This design was run with modified .lib files in place of the original ASAP7 PDK's. Gate delays, capacitances and power were changed (see the excerpt below), so these are not the results of the original ASAP7. The PDK's .lef, .gds and wire RC files are unchanged.

<file path="config.mk">
export PLATFORM = asap7
export DESIGN_NAME = instruction_fetch_controller
export DESIGN_NICKNAME = d
export VERILOG_FILES = /design/src/rtl/riscv_fetch_pkg.sv /design/src/rtl/fetch_queue.sv /design/src/rtl/instruction_fetch_controller.sv
export SDC_FILE = /design/constraint.sdc
export NUM_CORES = 1
export LEC_CHECK = 0
export BUFFER_PORTS_ARGS = -buffer_cell BUFx2_ASAP7_75t_R
export CAP_MARGIN = 25
export CORE_MARGIN = 0.5
export CORE_UTILIZATION = 53
export CORNER = WC
export CTS_BUF_LIST = BUFx4_ASAP7_75t_R
export CTS_CLUSTER_DIAMETER = 20
export DETAILED_ROUTE_END_ITERATION = 12
export GPL_ROUTABILITY_DRIVEN = 0
export GPL_TIMING_DRIVEN = 0
export PLACE_DENSITY_LB_ADDON = 0.2
export REMOVE_ABC_BUFFERS = 1
export SYNTH_ARGS = -nofsm -noshare
export SYNTH_HDL_FRONTEND = slang
export SYNTH_SLANG_ARGS = --single-unit
export WC_NLDM_LIB_FILES = /design/modified/asap7sc7p5t_AO_RVT_SS_nldm_211120.lib /design/modified/asap7sc7p5t_INVBUF_RVT_SS_nldm_220122.lib /design/modified/asap7sc7p5t_OA_RVT_SS_nldm_211120.lib /design/modified/asap7sc7p5t_SIMPLE_RVT_SS_nldm_211120.lib /design/modified/asap7sc7p5t_SEQ_RVT_SS_nldm_220123.lib
</file>
<file path="constraint.sdc">
# times in ps, capacitances in fF
create_clock -name clk -period 625 [get_ports clk]
set_input_delay 31.25 -clock clk [delete_from_list [all_inputs] [get_ports clk]]
set_output_delay 31.25 -clock clk [all_outputs]
set_load 3 [all_outputs]
</file>
<file path="src/rtl/riscv_fetch_pkg.sv">
// rtl/riscv_fetch_pkg.sv - shared widths, fetch FSM states and queue entry type
package riscv_fetch_pkg;

   localparam int XLEN = 64;
   localparam int ILEN = 32;
   localparam logic [XLEN-1:0] PC_STEP = 64'd4;

   typedef enum logic {
      RUN   = 1'b0,
      FAULT = 1'b1
   } fetch_state_t;

   typedef struct packed {
      logic [XLEN-1:0] pc;
      logic [ILEN-1:0] instr;
   } fetch_entry_t;

endpackage

</file>
<file path="src/rtl/fetch_queue.sv">
// rtl/fetch_queue.sv - small synchronous FIFO of fetched {pc, instr} entries
module fetch_queue
   import riscv_fetch_pkg::*;
#(
   parameter int  DEPTH = 2,
   localparam int PTR_W = $clog2(DEPTH),
   localparam int CNT_W = $clog2(DEPTH) + 1
) (
   input  logic               clk,
   input  logic               reset,
   input  logic               push,
   input  fetch_entry_t       push_data,
   input  logic               pop,
   input  logic               flush,
   output fetch_entry_t       head,
   output logic               full,
   output logic               empty,
   output logic [CNT_W-1:0]   count
);

   fetch_entry_t       mem [DEPTH];
   logic [PTR_W-1:0]   wr_ptr;
   logic [PTR_W-1:0]   rd_ptr;
   logic               do_push;
   logic               do_pop;

   assign full  = (count == CNT_W'(DEPTH));
   assign empty = (count == '0);
   assign head  = mem[rd_ptr];

   // A push into a full queue is only legal when the head leaves in the same cycle.
   assign do_push = push && !flush && (!full || pop);
   assign do_pop  = pop && !empty;

   // Entry storage needs no reset; the empty flag masks stale contents.
   always_ff @(posedge clk) begin
      if (do_push) begin
         mem[wr_ptr] <= push_data;
      end
   end

   // Pointers wrap naturally because DEPTH is a power of two; flush beats push.
   always_ff @(posedge clk or posedge reset) begin
      if (reset) begin
         wr_ptr <= '0;
         rd_ptr <= '0;
         count  <= '0;
      end else if (flush) begin
         wr_ptr <= '0;
         rd_ptr <= '0;
         count  <= '0;
      end else begin
         if (do_push) begin
            wr_ptr <= wr_ptr + 1'b1;
         end
         if (do_pop) begin
            rd_ptr <= rd_ptr + 1'b1;
         end
         count <= count + CNT_W'(do_push) - CNT_W'(do_pop);
      end
   end

endmodule

</file>
<file path="src/rtl/instruction_fetch_controller.sv">
// rtl/instruction_fetch_controller.sv - fetch PC owner, imem sequencer and decode-side queue
module instruction_fetch_controller
   import riscv_fetch_pkg::*;
#(
   parameter logic [63:0] RESET_PC    = 64'h0,
   parameter int          QUEUE_DEPTH = 2,
   parameter int          MEM_BYTES   = 16
) (
   input  logic          clk,
   input  logic          reset,
   output logic [63:0]   imem_addr,
   input  logic [31:0]   imem_rdata,
   input  logic          redirect_valid,
   input  logic [63:0]   redirect_pc,
   output logic          if_valid,
   input  logic          if_ready,
   output logic [31:0]   if_instr,
   output logic [63:0]   if_pc,
   output logic          fetch_fault
);

   localparam int              CNT_W   = $clog2(QUEUE_DEPTH) + 1;
   localparam logic [XLEN-1:0] LAST_PC = XLEN'(MEM_BYTES) - PC_STEP;

   fetch_state_t       state_q;
   fetch_state_t       state_d;
   logic [XLEN-1:0]    fetch_pc;
   logic [XLEN-1:0]    pc_d;
   logic               pc_legal;
   logic               pop;
   logic               push;
   logic               space;
   fetch_entry_t       push_data;
   fetch_entry_t       head;
   logic               q_full;
   logic               q_empty;
   logic [CNT_W-1:0]   q_count;

   assign imem_addr   = fetch_pc;
   assign pc_legal    = (fetch_pc[1:0] == 2'b00) && (fetch_pc <= LAST_PC);
   assign if_valid    = (q_count != '0);
   assign pop         = if_valid && if_ready;
   assign space       = !q_full || pop;
   assign if_instr    = q_empty ? '0 : head.instr;
   assign if_pc       = q_empty ? '0 : head.pc;
   assign fetch_fault = (state_q == FAULT);
   assign push_data   = '{pc: fetch_pc, instr: imem_rdata};

   // Redirect wins over everything; otherwise an illegal PC faults and a legal one fetches when there is room.
   always_comb begin
      state_d = state_q;
      pc_d    = fetch_pc;
      push    = 1'b0;
      if (redirect_valid) begin
         state_d = RUN;
         pc_d    = redirect_pc;
      end else if (state_q == RUN) begin
         if (!pc_legal) begin
            state_d = FAULT;
         end else if (space) begin
            push = 1'b1;
            pc_d = fetch_pc + PC_STEP;
         end
      end
   end

   // Fetch state and PC registers.
   always_ff @(posedge clk or posedge reset) begin
      if (reset) begin
         state_q  <= RUN;
         fetch_pc <= RESET_PC;
      end else begin
         state_q  <= state_d;
         fetch_pc <= pc_d;
      end
   end

   fetch_queue #(
      .DEPTH (QUEUE_DEPTH)
   ) u_queue (
      .clk       (clk),
      .reset     (reset),
      .push      (push),
      .push_data (push_data),
      .pop       (pop),
      .flush     (redirect_valid),
      .head      (head),
      .full      (q_full),
      .empty     (q_empty),
      .count     (q_count)
   );

endmodule

</file>
<file path="asap7_excerpts/config.mk">
# Excerpt of asap7/config.mk
# The design's config.mk overrides what is set with ?=.
export DONT_USE_CELLS          = *x1p*_ASAP7* *xp*_ASAP7*
export DONT_USE_CELLS          += SDF* ICG*
export MIN_ROUTING_LAYER       ?= M2
export MIN_CLK_ROUTING_LAYER   ?= M4
export MAX_ROUTING_LAYER       ?= M7
</file>
<file path="asap7_excerpts/tech.lef">
# Excerpt of asap7/lef/asap7_tech_1x_201209.lef
LAYER M2
  TYPE ROUTING ;
  DIRECTION HORIZONTAL ;
  WIDTH 0.018 ;
  PITCH 0.045 0.036 ;
END M2
LAYER M3
  TYPE ROUTING ;
  DIRECTION VERTICAL ;
  PITCH 0.036 ;
  WIDTH 0.018 ;
END M3
LAYER M4
  TYPE ROUTING ;
  DIRECTION HORIZONTAL ;
  PITCH 0.048 ;
  WIDTH 0.024 ;
END M4
LAYER M5
  TYPE ROUTING ;
  DIRECTION VERTICAL ;
  PITCH 0.048 ;
  WIDTH 0.024 ;
END M5
LAYER M6
  TYPE ROUTING ;
  DIRECTION HORIZONTAL ;
  PITCH 0.064 ;
  WIDTH 0.032 ;
END M6
LAYER M7
  TYPE ROUTING ;
  DIRECTION VERTICAL ;
  PITCH 0.064 ;
  WIDTH 0.032 ;
  TYPE ROUTING ;
  DIRECTION VERTICAL ;
END M7
# Excerpt of asap7/lef/asap7sc7p5t_28_R_1x_220121a.lef
SITE asap7sc7p5t
  CLASS CORE ;
  SIZE 0.054 BY 0.270 ;
END asap7sc7p5t
</file>
<file path="asap7_excerpts/setRC.tcl">
# Excerpt of asap7/setRC.tcl
# kohm/um and fF/um, for estimates until the routed wires are extracted.
set_layer_rc -layer M2 -resistance 4.62311E-02 -capacitance 1.84542E-01
set_layer_rc -layer M3 -resistance 3.63251E-02 -capacitance 1.53955E-01
set_layer_rc -layer M4 -resistance 2.03083E-02 -capacitance 1.89434E-01
set_layer_rc -layer M5 -resistance 1.93005E-02 -capacitance 1.71593E-01
set_layer_rc -layer M6 -resistance 1.18619E-02 -capacitance 1.76146E-01
set_layer_rc -layer M7 -resistance 1.25311E-02 -capacitance 1.47030E-01
set_wire_rc -signal -resistance 3.23151E-02 -capacitance 1.73323E-01
set_wire_rc -clock -resistance 5.13971E-02 -capacitance 1.44549E-01
</file>
<file path="asap7_excerpts/modified/cells.lib">
/* modified .lib (not the original values) */
/* An excerpt, not the whole library; the values are the modified ones that the flow read. Cells:
   for some kinds of gate, the type with the most total area after synthesis (run 1). Some cells of
   the worst setup path after synthesis (run 1) are included. Delay tables are given for some arcs
   of that path, cut to the rows and columns near its slews and loads. Further tables are examples,
   with their first few index points only. All files have the units and conditions of the first.
   Other cells, attributes and tables are omitted. */
/* /design/modified/asap7sc7p5t_AO_RVT_SS_nldm_211120.lib (modified) */
library (asap7sc7p5t_AO_RVT_SS_nldm_211120) {
  delay_model : table_lookup;
  capacitive_load_unit (1,ff);
  leakage_power_unit : "1pW";
  time_unit : "1ps";
  voltage_unit : "1V";
  nom_voltage : 0.63;
  lu_table_template (delay_template_7x7_x1) {
    variable_1 : input_net_transition;
    variable_2 : total_output_net_capacitance;
  }
  cell (AO21x1_ASAP7_75t_R) {
    area : 0.08748;
    leakage_power () {
      value : 957.342;
    }
    pin (Y) {
      direction : output;
      function : "(A1 * A2) + (B)";
      timing () {
        related_pin : "A1";
        timing_sense : positive_unate;
        timing_type : combinational;
        cell_rise (delay_template_7x7_x1) {
          index_1 ("5, 10");
          index_2 ("0.72, 1.44");
          values ( \
            "33.6066, 40.7579", \
            "35.3264, 42.4819" \
          );
        }
      }
    }
    pin (A1) {
      direction : input;
      capacitance : 0.509361;
    }
    pin (A2) {
      direction : input;
      capacitance : 0.522969;
    }
    pin (B) {
      direction : input;
      capacitance : 0.52385;
    }
  }
}
/* /design/modified/asap7sc7p5t_INVBUF_RVT_SS_nldm_220122.lib (modified) */
library (asap7sc7p5t_INVBUF_RVT_SS_nldm_211120) {
  lu_table_template (delay_template_7x7_x1) {
    variable_1 : input_net_transition;
    variable_2 : total_output_net_capacitance;
  }
  cell (BUFx12f_ASAP7_75t_R) {
    area : 0.26244;
    pin (Y) {
      direction : output;
      function : "A";
      timing () {
        related_pin : "A";
        timing_sense : positive_unate;
        timing_type : combinational;
        cell_rise (delay_template_7x7_x1) {
          index_1 ("10, 20, 40, 80");
          index_2 ("5.76, 11.52, 23.04");
          values ( \
            "19.1696, 22.4781, 28.3047", \
            "22.2251, 25.5121, 31.3587", \
            "27.678, 30.9954, 36.8053", \
            "35.3749, 38.7911, 44.7707" \
          );
        }
      }
    }
    pin (A) {
      direction : input;
      capacitance : 2.21931;
    }
  }
  cell (BUFx2_ASAP7_75t_R) {
    area : 0.0729;
    leakage_power () {
      value : 1037.25;
    }
    pin (Y) {
      direction : output;
      function : "A";
    }
    pin (A) {
      direction : input;
      capacitance : 0.51663;
    }
  }
  cell (INVx1_ASAP7_75t_R) {
    area : 0.04374;
    leakage_power () {
      value : 473.796;
    }
    pin (Y) {
      direction : output;
      function : "!A";
      timing () {
        related_pin : "A";
        timing_sense : negative_unate;
        timing_type : combinational;
        cell_rise (delay_template_7x7_x1) {
          index_1 ("5, 10, 20");
          index_2 ("0.72, 1.44");
          values ( \
            "13.4136, 19.7415", \
            "15.8024, 22.1739", \
            "20.5335, 27.0389" \
          );
        }
      }
    }
    pin (A) {
      direction : input;
      capacitance : 0.54404;
    }
  }
}
/* /design/modified/asap7sc7p5t_OA_RVT_SS_nldm_211120.lib (modified) */
library (asap7sc7p5t_OA_RVT_SS_nldm_211120) {
  lu_table_template (delay_template_7x7_x1) {
    variable_1 : input_net_transition;
    variable_2 : total_output_net_capacitance;
  }
  power_lut_template (power_template_7x7_x1) {
    variable_1 : input_transition_time;
    variable_2 : total_output_net_capacitance;
  }
  cell (OA211x2_ASAP7_75t_R) {
    area : 0.11664;
    leakage_power () {
      value : 1234.6;
    }
    pin (Y) {
      direction : output;
      function : "(A1 * B * C) + (A2 * B * C)";
      internal_power () {
        related_pin : "C";
        when : "(!A1 * A2 * B)";
        rise_power (power_template_7x7_x1) {
          index_1 ("5, 10, 20");
          index_2 ("1.44, 2.88");
          values ( \
            "0.128342, 0.131705", \
            "0.127738, 0.131111", \
            "0.126675, 0.130316" \
          );
        }
      }
    }
    pin (A1) {
      direction : input;
      capacitance : 0.538496;
    }
    pin (A2) {
      direction : input;
      capacitance : 0.57287;
    }
    pin (B) {
      direction : input;
      capacitance : 0.434281;
    }
    pin (C) {
      direction : input;
      capacitance : 0.446436;
    }
  }
  cell (OA21x2_ASAP7_75t_R) {
    area : 0.10206;
    pin (Y) {
      direction : output;
      function : "(A1 * B) + (A2 * B)";
      timing () {
        related_pin : "A2";
        timing_sense : positive_unate;
        timing_type : combinational;
        cell_rise (delay_template_7x7_x1) {
          index_1 ("10, 20");
          index_2 ("1.44, 2.88");
          values ( \
            "22.7306, 26.9681", \
            "25.1298, 29.3242" \
          );
        }
      }
    }
    pin (A1) {
      direction : input;
      capacitance : 0.610476;
    }
    pin (A2) {
      direction : input;
      capacitance : 0.64608;
    }
    pin (B) {
      direction : input;
      capacitance : 0.632614;
    }
  }
}
/* /design/modified/asap7sc7p5t_SIMPLE_RVT_SS_nldm_211120.lib (modified) */
library (asap7sc7p5t_SIMPLE_RVT_SS_nldm_211120) {
  lu_table_template (delay_template_7x7_x1) {
    variable_1 : input_net_transition;
    variable_2 : total_output_net_capacitance;
  }
  power_lut_template (power_template_7x7_x1) {
    variable_1 : input_transition_time;
    variable_2 : total_output_net_capacitance;
  }
  cell (AND4x1_ASAP7_75t_R) {
    area : 0.10206;
    leakage_power () {
      value : 968.38;
    }
    pin (Y) {
      direction : output;
      function : "(A * B * C * D)";
      timing () {
        related_pin : "B";
        timing_sense : positive_unate;
        timing_type : combinational;
        cell_rise (delay_template_7x7_x1) {
          index_1 ("20, 40, 80");
          index_2 ("0.72, 1.44, 2.88");
          values ( \
            "60.6066, 69.5749, 84.4991", \
            "67.1218, 75.8836, 90.78", \
            "78.2883, 87.3857, 102.656" \
          );
        }
      }
    }
    pin (A) {
      direction : input;
      capacitance : 0.542;
    }
    pin (B) {
      direction : input;
      capacitance : 0.500722;
    }
    pin (C) {
      direction : input;
      capacitance : 0.497163;
    }
    pin (D) {
      direction : input;
      capacitance : 0.515951;
    }
  }
  cell (AND4x2_ASAP7_75t_R) {
    area : 0.11664;
    pin (Y) {
      direction : output;
      function : "(A * B * C * D)";
      timing () {
        related_pin : "A";
        timing_sense : positive_unate;
        timing_type : combinational;
        cell_rise (delay_template_7x7_x1) {
          index_1 ("20, 40, 80");
          index_2 ("1.44, 2.88, 5.76");
          values ( \
            "70.023, 80.1063, 96.4622", \
            "77.8053, 87.8364, 104.215", \
            "93.2121, 103.281, 119.69" \
          );
        }
      }
      timing () {
        related_pin : "B";
        timing_sense : positive_unate;
        timing_type : combinational;
        cell_rise (delay_template_7x7_x1) {
          index_1 ("20, 40, 80");
          index_2 ("1.44, 2.88, 5.76");
          values ( \
            "72.8568, 82.9134, 99.3065", \
            "79.1607, 89.4214, 105.724", \
            "91.8794, 102.046, 118.541" \
          );
        }
      }
    }
    pin (A) {
      direction : input;
      capacitance : 0.54088;
    }
    pin (B) {
      direction : input;
      capacitance : 0.499942;
    }
    pin (C) {
      direction : input;
      capacitance : 0.496386;
    }
    pin (D) {
      direction : input;
      capacitance : 0.513705;
    }
  }
  cell (AND5x1_ASAP7_75t_R) {
    area : 0.11664;
    pin (Y) {
      direction : output;
      function : "(A * B * C * D * E)";
      timing () {
        related_pin : "E";
        timing_sense : positive_unate;
        timing_type : combinational;
        cell_rise (delay_template_7x7_x1) {
          index_1 ("40, 80, 160");
          index_2 ("5.76, 11.52");
          values ( \
            "133.434, 184.835", \
            "140.862, 192.278", \
            "152.067, 204.007" \
          );
        }
      }
    }
    pin (A) {
      direction : input;
      capacitance : 0.471404;
    }
    pin (B) {
      direction : input;
      capacitance : 0.424424;
    }
    pin (C) {
      direction : input;
      capacitance : 0.423127;
    }
    pin (D) {
      direction : input;
      capacitance : 0.422845;
    }
    pin (E) {
      direction : input;
      capacitance : 0.460104;
    }
  }
  cell (NAND2x1_ASAP7_75t_R) {
    area : 0.08748;
    leakage_power () {
      value : 560.945;
    }
    pin (Y) {
      direction : output;
      function : "(!A) + (!B)";
      timing () {
        related_pin : "A";
        timing_sense : negative_unate;
        timing_type : combinational;
        cell_rise (delay_template_7x7_x1) {
          index_1 ("5, 10");
          index_2 ("0.72, 1.44, 2.88");
          values ( \
            "13.4356, 17.6959, 26.0369", \
            "14.9114, 19.2082, 27.5839" \
          );
        }
      }
    }
    pin (A) {
      direction : input;
      capacitance : 0.934148;
    }
    pin (B) {
      direction : input;
      capacitance : 0.933688;
    }
  }
  cell (NOR2x1_ASAP7_75t_R) {
    area : 0.08748;
    leakage_power () {
      value : 730.366;
    }
    pin (Y) {
      direction : output;
      function : "(!A * !B)";
      timing () {
        related_pin : "A";
        timing_sense : negative_unate;
        timing_type : combinational;
        cell_rise (delay_template_7x7_x1) {
          index_1 ("5, 10");
          index_2 ("0.72, 1.44");
          values ( \
            "17.152, 22.8716", \
            "19.1595, 24.9215" \
          );
        }
      }
      internal_power () {
        related_pin : "B";
        rise_power (power_template_7x7_x1) {
          index_1 ("5, 10, 20");
          index_2 ("0.72, 1.44, 2.88");
          values ( \
            "0.157575, 0.159869, 0.161128", \
            "0.153351, 0.156101, 0.158403", \
            "0.149942, 0.15218, 0.155616" \
          );
        }
      }
    }
    pin (A) {
      direction : input;
      capacitance : 0.921401;
    }
    pin (B) {
      direction : input;
      capacitance : 0.936541;
    }
  }
  cell (OR5x1_ASAP7_75t_R) {
    area : 0.11664;
    leakage_power () {
      value : 672.178;
    }
    pin (Y) {
      direction : output;
      function : "(A) + (B) + (C) + (D) + (E)";
      timing () {
        related_pin : "A";
        timing_sense : positive_unate;
        timing_type : combinational;
        cell_rise (delay_template_7x7_x1) {
          index_1 ("5, 10");
          index_2 ("0.72, 1.44, 2.88");
          values ( \
            "20.8945, 25.3756, 33.7466", \
            "22.4762, 26.9614, 35.3429" \
          );
        }
      }
    }
    pin (A) {
      direction : input;
      capacitance : 0.42026;
    }
    pin (B) {
      direction : input;
      capacitance : 0.378223;
    }
    pin (C) {
      direction : input;
      capacitance : 0.376879;
    }
    pin (D) {
      direction : input;
      capacitance : 0.377992;
    }
    pin (E) {
      direction : input;
      capacitance : 0.410353;
    }
  }
  cell (TIEHIx1_ASAP7_75t_R) {
    area : 0.04374;
    leakage_power () {
      value : 0.620686;
    }
    pin (H) {
      direction : output;
      function : "1";
    }
  }
}
/* /design/modified/asap7sc7p5t_SEQ_RVT_SS_nldm_220123.lib (modified) */
library (asap7sc7p5t_SEQ_RVT_SS_nldm_220123) {
  lu_table_template (delay_template_7x7) {
    variable_1 : input_net_transition;
    variable_2 : total_output_net_capacitance;
  }
  power_lut_template (passive_power_template_7x1) {
    variable_1 : input_transition_time;
  }
  cell (DFFASRHQNx1_ASAP7_75t_R) {
    area : 0.37908;
    pin (QN) {
      direction : output;
      function : "IQN";
      timing () {
        related_pin : "CLK";
        timing_sense : non_unate;
        timing_type : rising_edge;
        cell_rise (delay_template_7x7) {
          index_1 ("5, 10, 20");
          index_2 ("0.72, 1.44, 2.88");
          values ( \
            "95.7721, 106.098, 123.221", \
            "98.1114, 108.456, 125.574", \
            "102.834, 113.188, 130.308" \
          );
        }
      }
    }
    pin (CLK) {
      direction : input;
      capacitance : 0.351525;
    }
    pin (D) {
      direction : input;
      capacitance : 0.427527;
    }
    pin (RESETN) {
      direction : input;
      capacitance : 0.57026;
    }
    pin (SETN) {
      direction : input;
      capacitance : 0.831392;
    }
    ff (IQN,IQNN) {
      clear : "!SETN";
      clocked_on : "CLK";
      next_state : "!D";
      preset : "!RESETN";
    }
  }
  cell (DFFHQNx1_ASAP7_75t_R) {
    area : 0.2916;
    leakage_power () {
      value : 1542.64;
    }
    pin (QN) {
      direction : output;
      function : "IQN";
    }
    pin (CLK) {
      direction : input;
      capacitance : 0.361777;
      internal_power () {
        when : "(!D * !QN)";
        fall_power (passive_power_template_7x1) {
          index_1 ("5, 10, 20");
          values ( \
            "0.38812, 0.386311, 0.382788" \
          );
        }
      }
    }
    pin (D) {
      direction : input;
      capacitance : 0.425028;
    }
    ff (IQN,IQNN) {
      clocked_on : "CLK";
      next_state : "!D";
    }
  }
}
</file>
Results with the modified .lib:
* Use of the excerpt's cells after synthesis (run 1)
** Instances and area
- DFFHQNx1 :: count 192, total area 55.987 sq um
- DFFASRHQNx1 :: count 69, total area 26.157 sq um
- NOR2x1 :: count 177, total area 15.484 sq um
- OA211x2 :: count 98, total area 11.431 sq um
- NAND2x1 :: count 103, total area 9.010 sq um
- INVx1 :: count 202, total area 8.835 sq um
- OR5x1 :: count 68, total area 7.932 sq um
- OA21x2 :: count 70, total area 7.144 sq um
- BUFx2 :: count 89, total area 6.488 sq um
- AO21x1 :: count 64, total area 5.599 sq um
- AND4x1 :: count 20, total area 2.041 sq um
- BUFx12f :: count 5, total area 1.312 sq um
- AND5x1 :: count 9, total area 1.050 sq um
- AND4x2 :: count 4, total area 0.467 sq um
- TIEHIx1 :: count 1, total area 0.044 sq um
- types not in the excerpt (14) :: count 45, total area 5.511 sq um
- all cells :: count 1216, total area 164.492 sq um

* Slew, load and delay along the worst setup path after synthesis (run 1)
No wires, ideal clock.
** Launch
- Path kind :: flip-flop to flip-flop
- Clock arrival at the launching flip-flop :: 0.0 ps
** Arc by arc
- DFFASRHQNx1 :: pins CLK to QN, edge in and out rise to rise, slew at the input 0.0 ps, fanout 3, load capacitance 1.98 fF, arc delay 110.2 ps
- AND4x2 :: pins A to Y, edge in and out rise to rise, slew at the input 62.6 ps, fanout 3, load capacitance 1.82 fF, arc delay 89.2 ps
- AND5x1 :: pins E to Y, edge in and out rise to rise, slew at the input 40.4 ps, fanout 1, load capacitance 0.50 fF, arc delay 86.6 ps
- AND4x2 :: pins B to Y, edge in and out rise to rise, slew at the input 31.7 ps, fanout 7, load capacitance 4.56 fF, arc delay 96.2 ps
- AND4x1 :: pins B to Y, edge in and out rise to rise, slew at the input 65.7 ps, fanout 1, load capacitance 1.14 fF, arc delay 79.6 ps
- BUFx6f :: pins A to Y, edge in and out rise to rise, slew at the input 40.6 ps, fanout 6, load capacitance 7.75 fF, arc delay 32.7 ps
- BUFx12f :: pins A to Y, edge in and out rise to rise, slew at the input 21.1 ps, fanout 10, load capacitance 14.50 fF, arc delay 27.3 ps
- BUFx12f :: pins A to Y, edge in and out rise to rise, slew at the input 20.8 ps, fanout 10, load capacitance 6.46 fF, arc delay 22.9 ps
- OA21x2 :: pins A2 to Y, edge in and out rise to rise, slew at the input 12.6 ps, fanout 1, load capacitance 0.43 fF, arc delay 20.4 ps
** End of the path
- Data arrival time :: 564.9 ps
- Data required time :: 590.5 ps
- Slack :: 25.6 ps

Results with the modified .lib:
==> results.toml, run 1 <==
[finish]
area_delta_synth_final_pct = 36.9
fin_area_sq_um = 225
diodes = 0
fin_nets = 2004
fin_util_pct = 73.1
mostFrequentLayoutCells = "BUFx2 (581), INVx1 (211), DFFHQNx1 (192), NOR2x1 (177), NAND2x1 (103)"
drive_gt1_share_pct = 48.6
layout_commonest_cell = "BUFx2"

[setup_path]
end_kind = "register"
critical_path_required_ps = 713
path_buf_inv = 4
worstPathCellList = "AND4x2 -> AND5x1 -> AND4x2 -> AND4x2 -> BUFx3 -> BUFx6f -> BUFx6f -> BUFx6f -> OA21x2"
path_class = "register to register"
cp_data_arrival_time_ps = 702
slowest_stage = "DFFASRHQNx1"
startpoint_type = "register"
critPathMaxFanout = 6
crit_family = "simple AND/OR/NAND/NOR gates"
cpPeakStageDelay_ps = 120

[sta]
clock.fmax_mhz = 1630
final_hold_viol_count = 0
drv_slew = 0
period_minus_slack_ps = 614
timing_worst_slew_pin_value_ps = 187
slew-limit-headroom_pct = 41.4
finalSetupViolCount = 0
finalCritPeriodShare_pct = 98.3
fin_skew_ps = 9.63
rsz0062_at_grt = "false"

[cts]
clockBufferDepth = 3
cts.clk_slew.worst_paths_ps = 21
h-tree-depth = 2
clk_latency_ps = 113
clock_sinks = 261
cts_tree = "done"
cts_root_buf = "BUFx4"
numCtsBuffers = 41

[yosys]
synth-compound-area-share_pct = 15.5
synth.distinct_cells = 29
ys_warn_count = 1
synth-seq-cells = 261
synthAdderAreaFrac_pct = 0
synth-simple-area-share_pct = 23.9
yosys.area_share.xor_xnor_pct = 0
yosysSeqAreaShare_pct = 49.9
synth_comb_area_leader = "simple AND/OR/NAND/NOR gates"
syn-instance-count = 1216
syn_area_per_cell_sq_um = 0.135
synth_area_sq_um = 164

[flow_run]
maxCapViolCount = 0

[routing]
finalWirelength_um = 3800
drt-m2-wl_um = 1270
drt_iter0_drc = 245
wire_per_inst_um = 1.84
vias = 13600
drc = 0
avgViaCountPerCell = 6.58
m3WireLength_um = 1930
routed-wl-m4_um = 472
dr.pass1.iters = 4
ant_nets = 0

[placed_design]
dp_hpwl_um = 2420
placed_cell_area_sq_um = 195
portBuffers = 261

[power_and_ir_drop]
power.share.clock_pct = 36.6
internal-power_uw = 505
vdd_ir_drop_max_v = 0.000963
seqPwrFrac_pct = 48.7
p_comb_share_pct = 14.8
power.leakage_uw = 1.66
swShare_pct = 25.4
power.switching_uw = 173
cellPowerDensity_nw_per_um2 = 3020

[floorplanning]
start_util_pct = 53.4
core_area_sq_um = 308
die_area_sq_um = 347
row_count = 65
io_pins = 262
die_x_um = 18.6
die_h_um = 18.6

[grt]
grt_pass1_vias = 12700
grt.overflow.total = 0
grt_pass1_wl_um = 6050
grt_usage_pct = 13.3
grt_start_max_net_pins = 51

[hold_path]
hold_class = "input port to register"

[status]
run_status = "completed"
## path summary, 6_finish.rpt
path | start | endpoint | slack, ps | depth (start not counted)
hold reg to reg | u_queue.mem[1][65]$_DFFE_PP_ | u_queue.mem[1][65]$_DFFE_PP_ | 102 | 1
max in group asynchronous | reset | imem_addr[1]$_DFFE_PP0P_ | 569 | 6
hold / removal | redirect_pc[0] | imem_addr[0]$_DFFE_PP0P_ | 8 | 4
setup reg to reg | imem_addr[29]$_DFFE_PP0P_ | u_queue.mem[1][31]$_DFFE_PP_ | 11 | 9
setup / recovery | imem_addr[29]$_DFFE_PP0P_ | u_queue.mem[1][31]$_DFFE_PP_ | 11 | 9
min in group asynchronous | reset | imem_addr[30]$_DFFE_PP0P_ | 9 | 6
## cell usage after synthesis
| master | count | share of area (%) |
|---|---|---|
| INVx1 | 202 | 5.4 |
| DFFHQNx1 | 192 | 34 |
| NOR2x1 | 177 | 9.4 |
| NAND2x1 | 103 | 5.5 |
| OA211x2 | 98 | 6.9 |
| BUFx2 | 89 | 3.9 |
| OA21x2 | 70 | 4.3 |
| DFFASRHQNx1 | 69 | 16 |
| OR5x1 | 68 | 4.8 |
| AO21x1 | 64 | 3.4 |
| AND4x1 | 20 | 1.2 |
| NOR2x2 | 10 | 0.89 |
| AND2x2 | 9 | 0.48 |
| AND5x1 | 9 | 0.64 |
| BUFx12f | 5 | 0.80 |
| BUFx6f | 5 | 0.44 |
| AND4x2 | 4 | 0.28 |
| OR3x1 | 4 | 0.21 |
| AND3x1 | 3 | 0.16 |
| OAI21x1 | 3 | 0.21 |
| AOI211x1 | 2 | 0.21 |
| AOI21x1 | 2 | 0.14 |
| NAND3x1 | 2 | 0.20 |
| AO221x1 | 1 | 0.089 |
| BUFx4f | 1 | 0.071 |
| OA31x2 | 1 | 0.13 |
| OR2x2 | 1 | 0.053 |
| OR4x1 | 1 | 0.062 |
| TIEHIx1 | 1 | 0.027 |
## worst min-delay path, stage by stage
cell and delay [ps]:
BUFx2 20, BUFx2 21, AND2x2 36, AO21x1 37
## repair_timing
item                                    in CTS  in global routing
setup buffers                               66                  4
endpoints found under the setup margin     152                 43
pin swaps                                   16                  8
hold buffers                               256                  1
hold endpoints to repair                   199                  1
resized for setup                           15                  9
## routing by layer
metal,vias to the layer above,GRT usage [%],part of all wire [%]
M1,5312,-,-
M7,-,0,0
M4,173,4.51,12
M3,1005,28.6,51
M2,7083,28.6,33
M5,0,2.83,3.4
M6,0,0,0
## per-stage QoR
stage	total power (uW)	setup TNS, ps	hold WS, ps	setup slack, ps	instances
2_1_floorplan	375	-243558	33.4	-1202	1184
6_report	680	0	7.62	10.9	2062
3_5_place_dp	404	-8724	42.0	-161	1675
3_3_place_gp	403	-362306	57.7	-1509	1575
4_1_cts	676	0	4.07	6.25	2061
5_1_grt	700	0	5.55	1.16	2062
## area by class of cell
class,instances,area [sq um]
clock inverter,15,0.744
inverter,202,8.89
fill,1554,82.9
timing repair buffer,677,55.4
clock buffer,56,5.72
multi-input combinational,652,65.4
tie,69,3.02
sequential,261,82.1
tap,130,3.79
## logic make-up after synthesis
group	Yosys count
simple gates	411
buf+inv	302
flops	261
compound gates	241
other cells	1
## state kept, by name, indices dropped and copies added (netlist names)
register and cells:
fetch_fault 1, imem_addr 64, u_queue.count 2, u_queue.mem 192, u_queue.rd_ptr 1, u_queue.wr_ptr 1
## power by group through the flow
stage          Combinational, uW  Clock (uW)  Sequential, uW
2_1_floorplan               33.6           0             341
3_3_place_gp                59.3           0             343
3_5_place_dp                60.5           0             343
4_1_cts                     96.9         249             330
5_1_grt                      104         264             331
6_report                     100         248             331
No activity file was read; power rests on OpenSTA's default activity.
==> run 2, diff against run 1 <==
==> constraint.sdc (replaced) <==
# times in ps, capacitances in fF
create_clock -name clk -period 625 [get_ports clk]
set_input_delay 62.5 -clock clk [delete_from_list [all_inputs] [get_ports clk]]
set_output_delay 62.5 -clock clk [all_outputs]
set_load 3 [all_outputs]
Results with the modified .lib:
==> run 2 against run 1 <==
Effect of this change: utilization shrank 3.1 points; critical path depth rose by 1; die area unchanged; non-clock buffer count fell by 133; critical endpoint is now u_queue.mem[1][76]$_DFFE_PP_; largest power group unchanged; first-iteration DRC count is 6.5% lower; flip-flop and latch count is the same; hold slack got worse by 2.4 ps; setup slack improved by 1.1 ps; highest routed layer unchanged.
==> results.toml, run 2 (synthesized netlist as in run 1, its figures left out) <==
[status]
run_status = "completed"

[setup_path]
startpoint_type = "register"
end_kind = "register"
cp_data_arrival_time_ps = 711
critPathMaxFanout = 13
critical_path_required_ps = 723
path_class = "register to register"

[finish]
regArea_sq_um = 82.1
largest_reg_flops = 192
area_delta_synth_final_pct = 31.0
fin_area_sq_um = 216
layout_commonest_cell = "BUFx2"
drive_gt1_share_pct = 44.8
n_fill_cell = 1571
fin_nets = 1871
multi_input_area_sq_um = 65.4
top_register = "u_queue.mem"
mostFrequentLayoutCells = "BUFx2 (443), INVx1 (211), DFFHQNx1 (192), NOR2x1 (177), NAND2x1 (102)"
diodes = 0
fin_cells = 1929

[routing]
ant_nets = 0
vias = 12800
drc = 0
wire_per_inst_um = 1.85
dr.pass1.iters = 3
finalWirelength_um = 3570
drt_iter0_drc = 229
avgViaCountPerCell = 6.65

[sta]
rsz0062_at_grt = "false"
final_hold_viol_count = 0
period_minus_slack_ps = 613
whs_ps = 5.25
finalCritPeriodShare_pct = 98.1
drv_slew = 0
fin_skew_ps = 8.38
finalSetupViolCount = 0
slew-limit-headroom_pct = 40.7
clock.fmax_mhz = 1630
timing_worst_slew_pin_value_ps = 190
layout_setup_ws_ps = 12.0

[power_and_ir_drop]
power.share.clock_pct = 37.4
power.leakage_uw = 1.59
p_comb_share_pct = 12.8
vdd_ir_drop_max_v = 0.000977
p_total_uw = 663
seqPwrFrac_pct = 49.8
internal-power_uw = 494
cellPowerDensity_nw_per_um2 = 3080
power.switching_uw = 167
swShare_pct = 25.2

[placed_design]
portBuffers = 261
dp_hpwl_um = 2420
placed_cell_area_sq_um = 195
post-place-ws_ps = -161
dp_cells = 1675

[floorplanning]
die_area_sq_um = 347
row_count = 65
die_x_um = 18.6
die_h_um = 18.6
core_area_sq_um = 308
start_util_pct = 53.4
io_pins = 262

[cts]
clock_sinks = 261
h-tree-depth = 2
cts.clk_slew.worst_paths_ps = 24
clockBufferDepth = 3
clk_latency_ps = 112
cts_root_buf = "BUFx4"
cts_tree = "done"
numCtsBuffers = 41

[grt]
grt_pass1_wl_um = 5580
grt_start_max_net_pins = 51
grt_usage_pct = 12.2
grt.overflow.total = 0
grt_pass1_vias = 11800

[flow_run]
maxCapViolCount = 0

[hold_path]
hold_class = "input port to register"
run 2: changes by cell type in the layout (fill, tap and decap cells not counted), sizes merged:
cell  previous run  this run
BUF            733       600
run 2: worst paths after layout:
path                                                    from                            to  slack (ps)  cells past startpoint
max in group asynchronous                              reset     imem_addr[29]$_DFFE_PP0P_         565                      5
worst max-delay path               imem_addr[47]$_DFFE_PP0P_  u_queue.mem[1][76]$_DFFE_PP_          12                     10
worst min register to register  u_queue.mem[1][65]$_DFFE_PP_  u_queue.mem[1][65]$_DFFE_PP_         102                      1
worst max register to register     imem_addr[47]$_DFFE_PP0P_  u_queue.mem[1][76]$_DFFE_PP_          12                     10
min in group asynchronous                              reset     imem_addr[30]$_DFFE_PP0P_          16                      5
worst min-delay path                                if_ready    u_queue.rd_ptr$_DFFE_PP0P_           5                      3
run 2: critical path: stages, from the launching register on:
cell and delay [ps]:
DFFASRHQNx1 117, BUFx3 31, AND4x1 62, AND5x1 81, AND4x2 78, AND4x2 81, BUFx3 31, BUFx6f 32
BUFx4f 35, BUFx6f 27, NOR2x1 17
run 2: cell type report:
cell class                 instances  area share (%)
sequential                       261            38.1
tie                               69            1.40
clock buffer                      56            2.65
inverter                         202            4.13
multi-input combinational        652            30.4
tap                              130            1.76
timing repair buffer             544            21.2
clock inverter                    15           0.345
run 2: stage by stage:
step           utilization, %  setup TNS [ps]
5_1_grt                  70.0               0
2_1_floorplan               -         -246558
4_1_cts                  69.5               0
6_report                 70.0               0
3_5_place_dp             63.4           -9497
3_3_place_gp             59.0         -368587
run 2: routing by layer:
| metal | up-vias | wire (um) | track usage [%] |
|---|---|---|---|
| M1 | 5046 | - | - |
| M4 | 171 | 440 | 4.63 |
| M3 | 863 | 1780 | 25.6 |
| M7 | - | 0 | 0 |
| M5 | 0 | 143 | 3.10 |
| M6 | 0 | 0 | 0 |
| M2 | 6756 | 1200 | 26.4 |
run 2: timing repair:
action / CTS / global route
endpoints found under the setup margin: 175 / 56
setup buffers: 67 / 5
endpoints found under the hold margin: 99 / 20
pin swaps: 16 / 9
hold buffers: 102 / 20
gates resized for setup: 22 / 8
run 2: power groups by stage:
| stage | logic, uW | registers (uW) | clock network, uW |
|---|---|---|---|
| after floorplan | 33.6 | 341 | 0 |
| after global placement | 59.3 | 343 | 0 |
| after detailed placement | 60.5 | 343 | 0 |
| after CTS | 81.1 | 330 | 249 |
| after global routing | 88.2 | 331 | 264 |
| final | 84.8 | 331 | 248 |
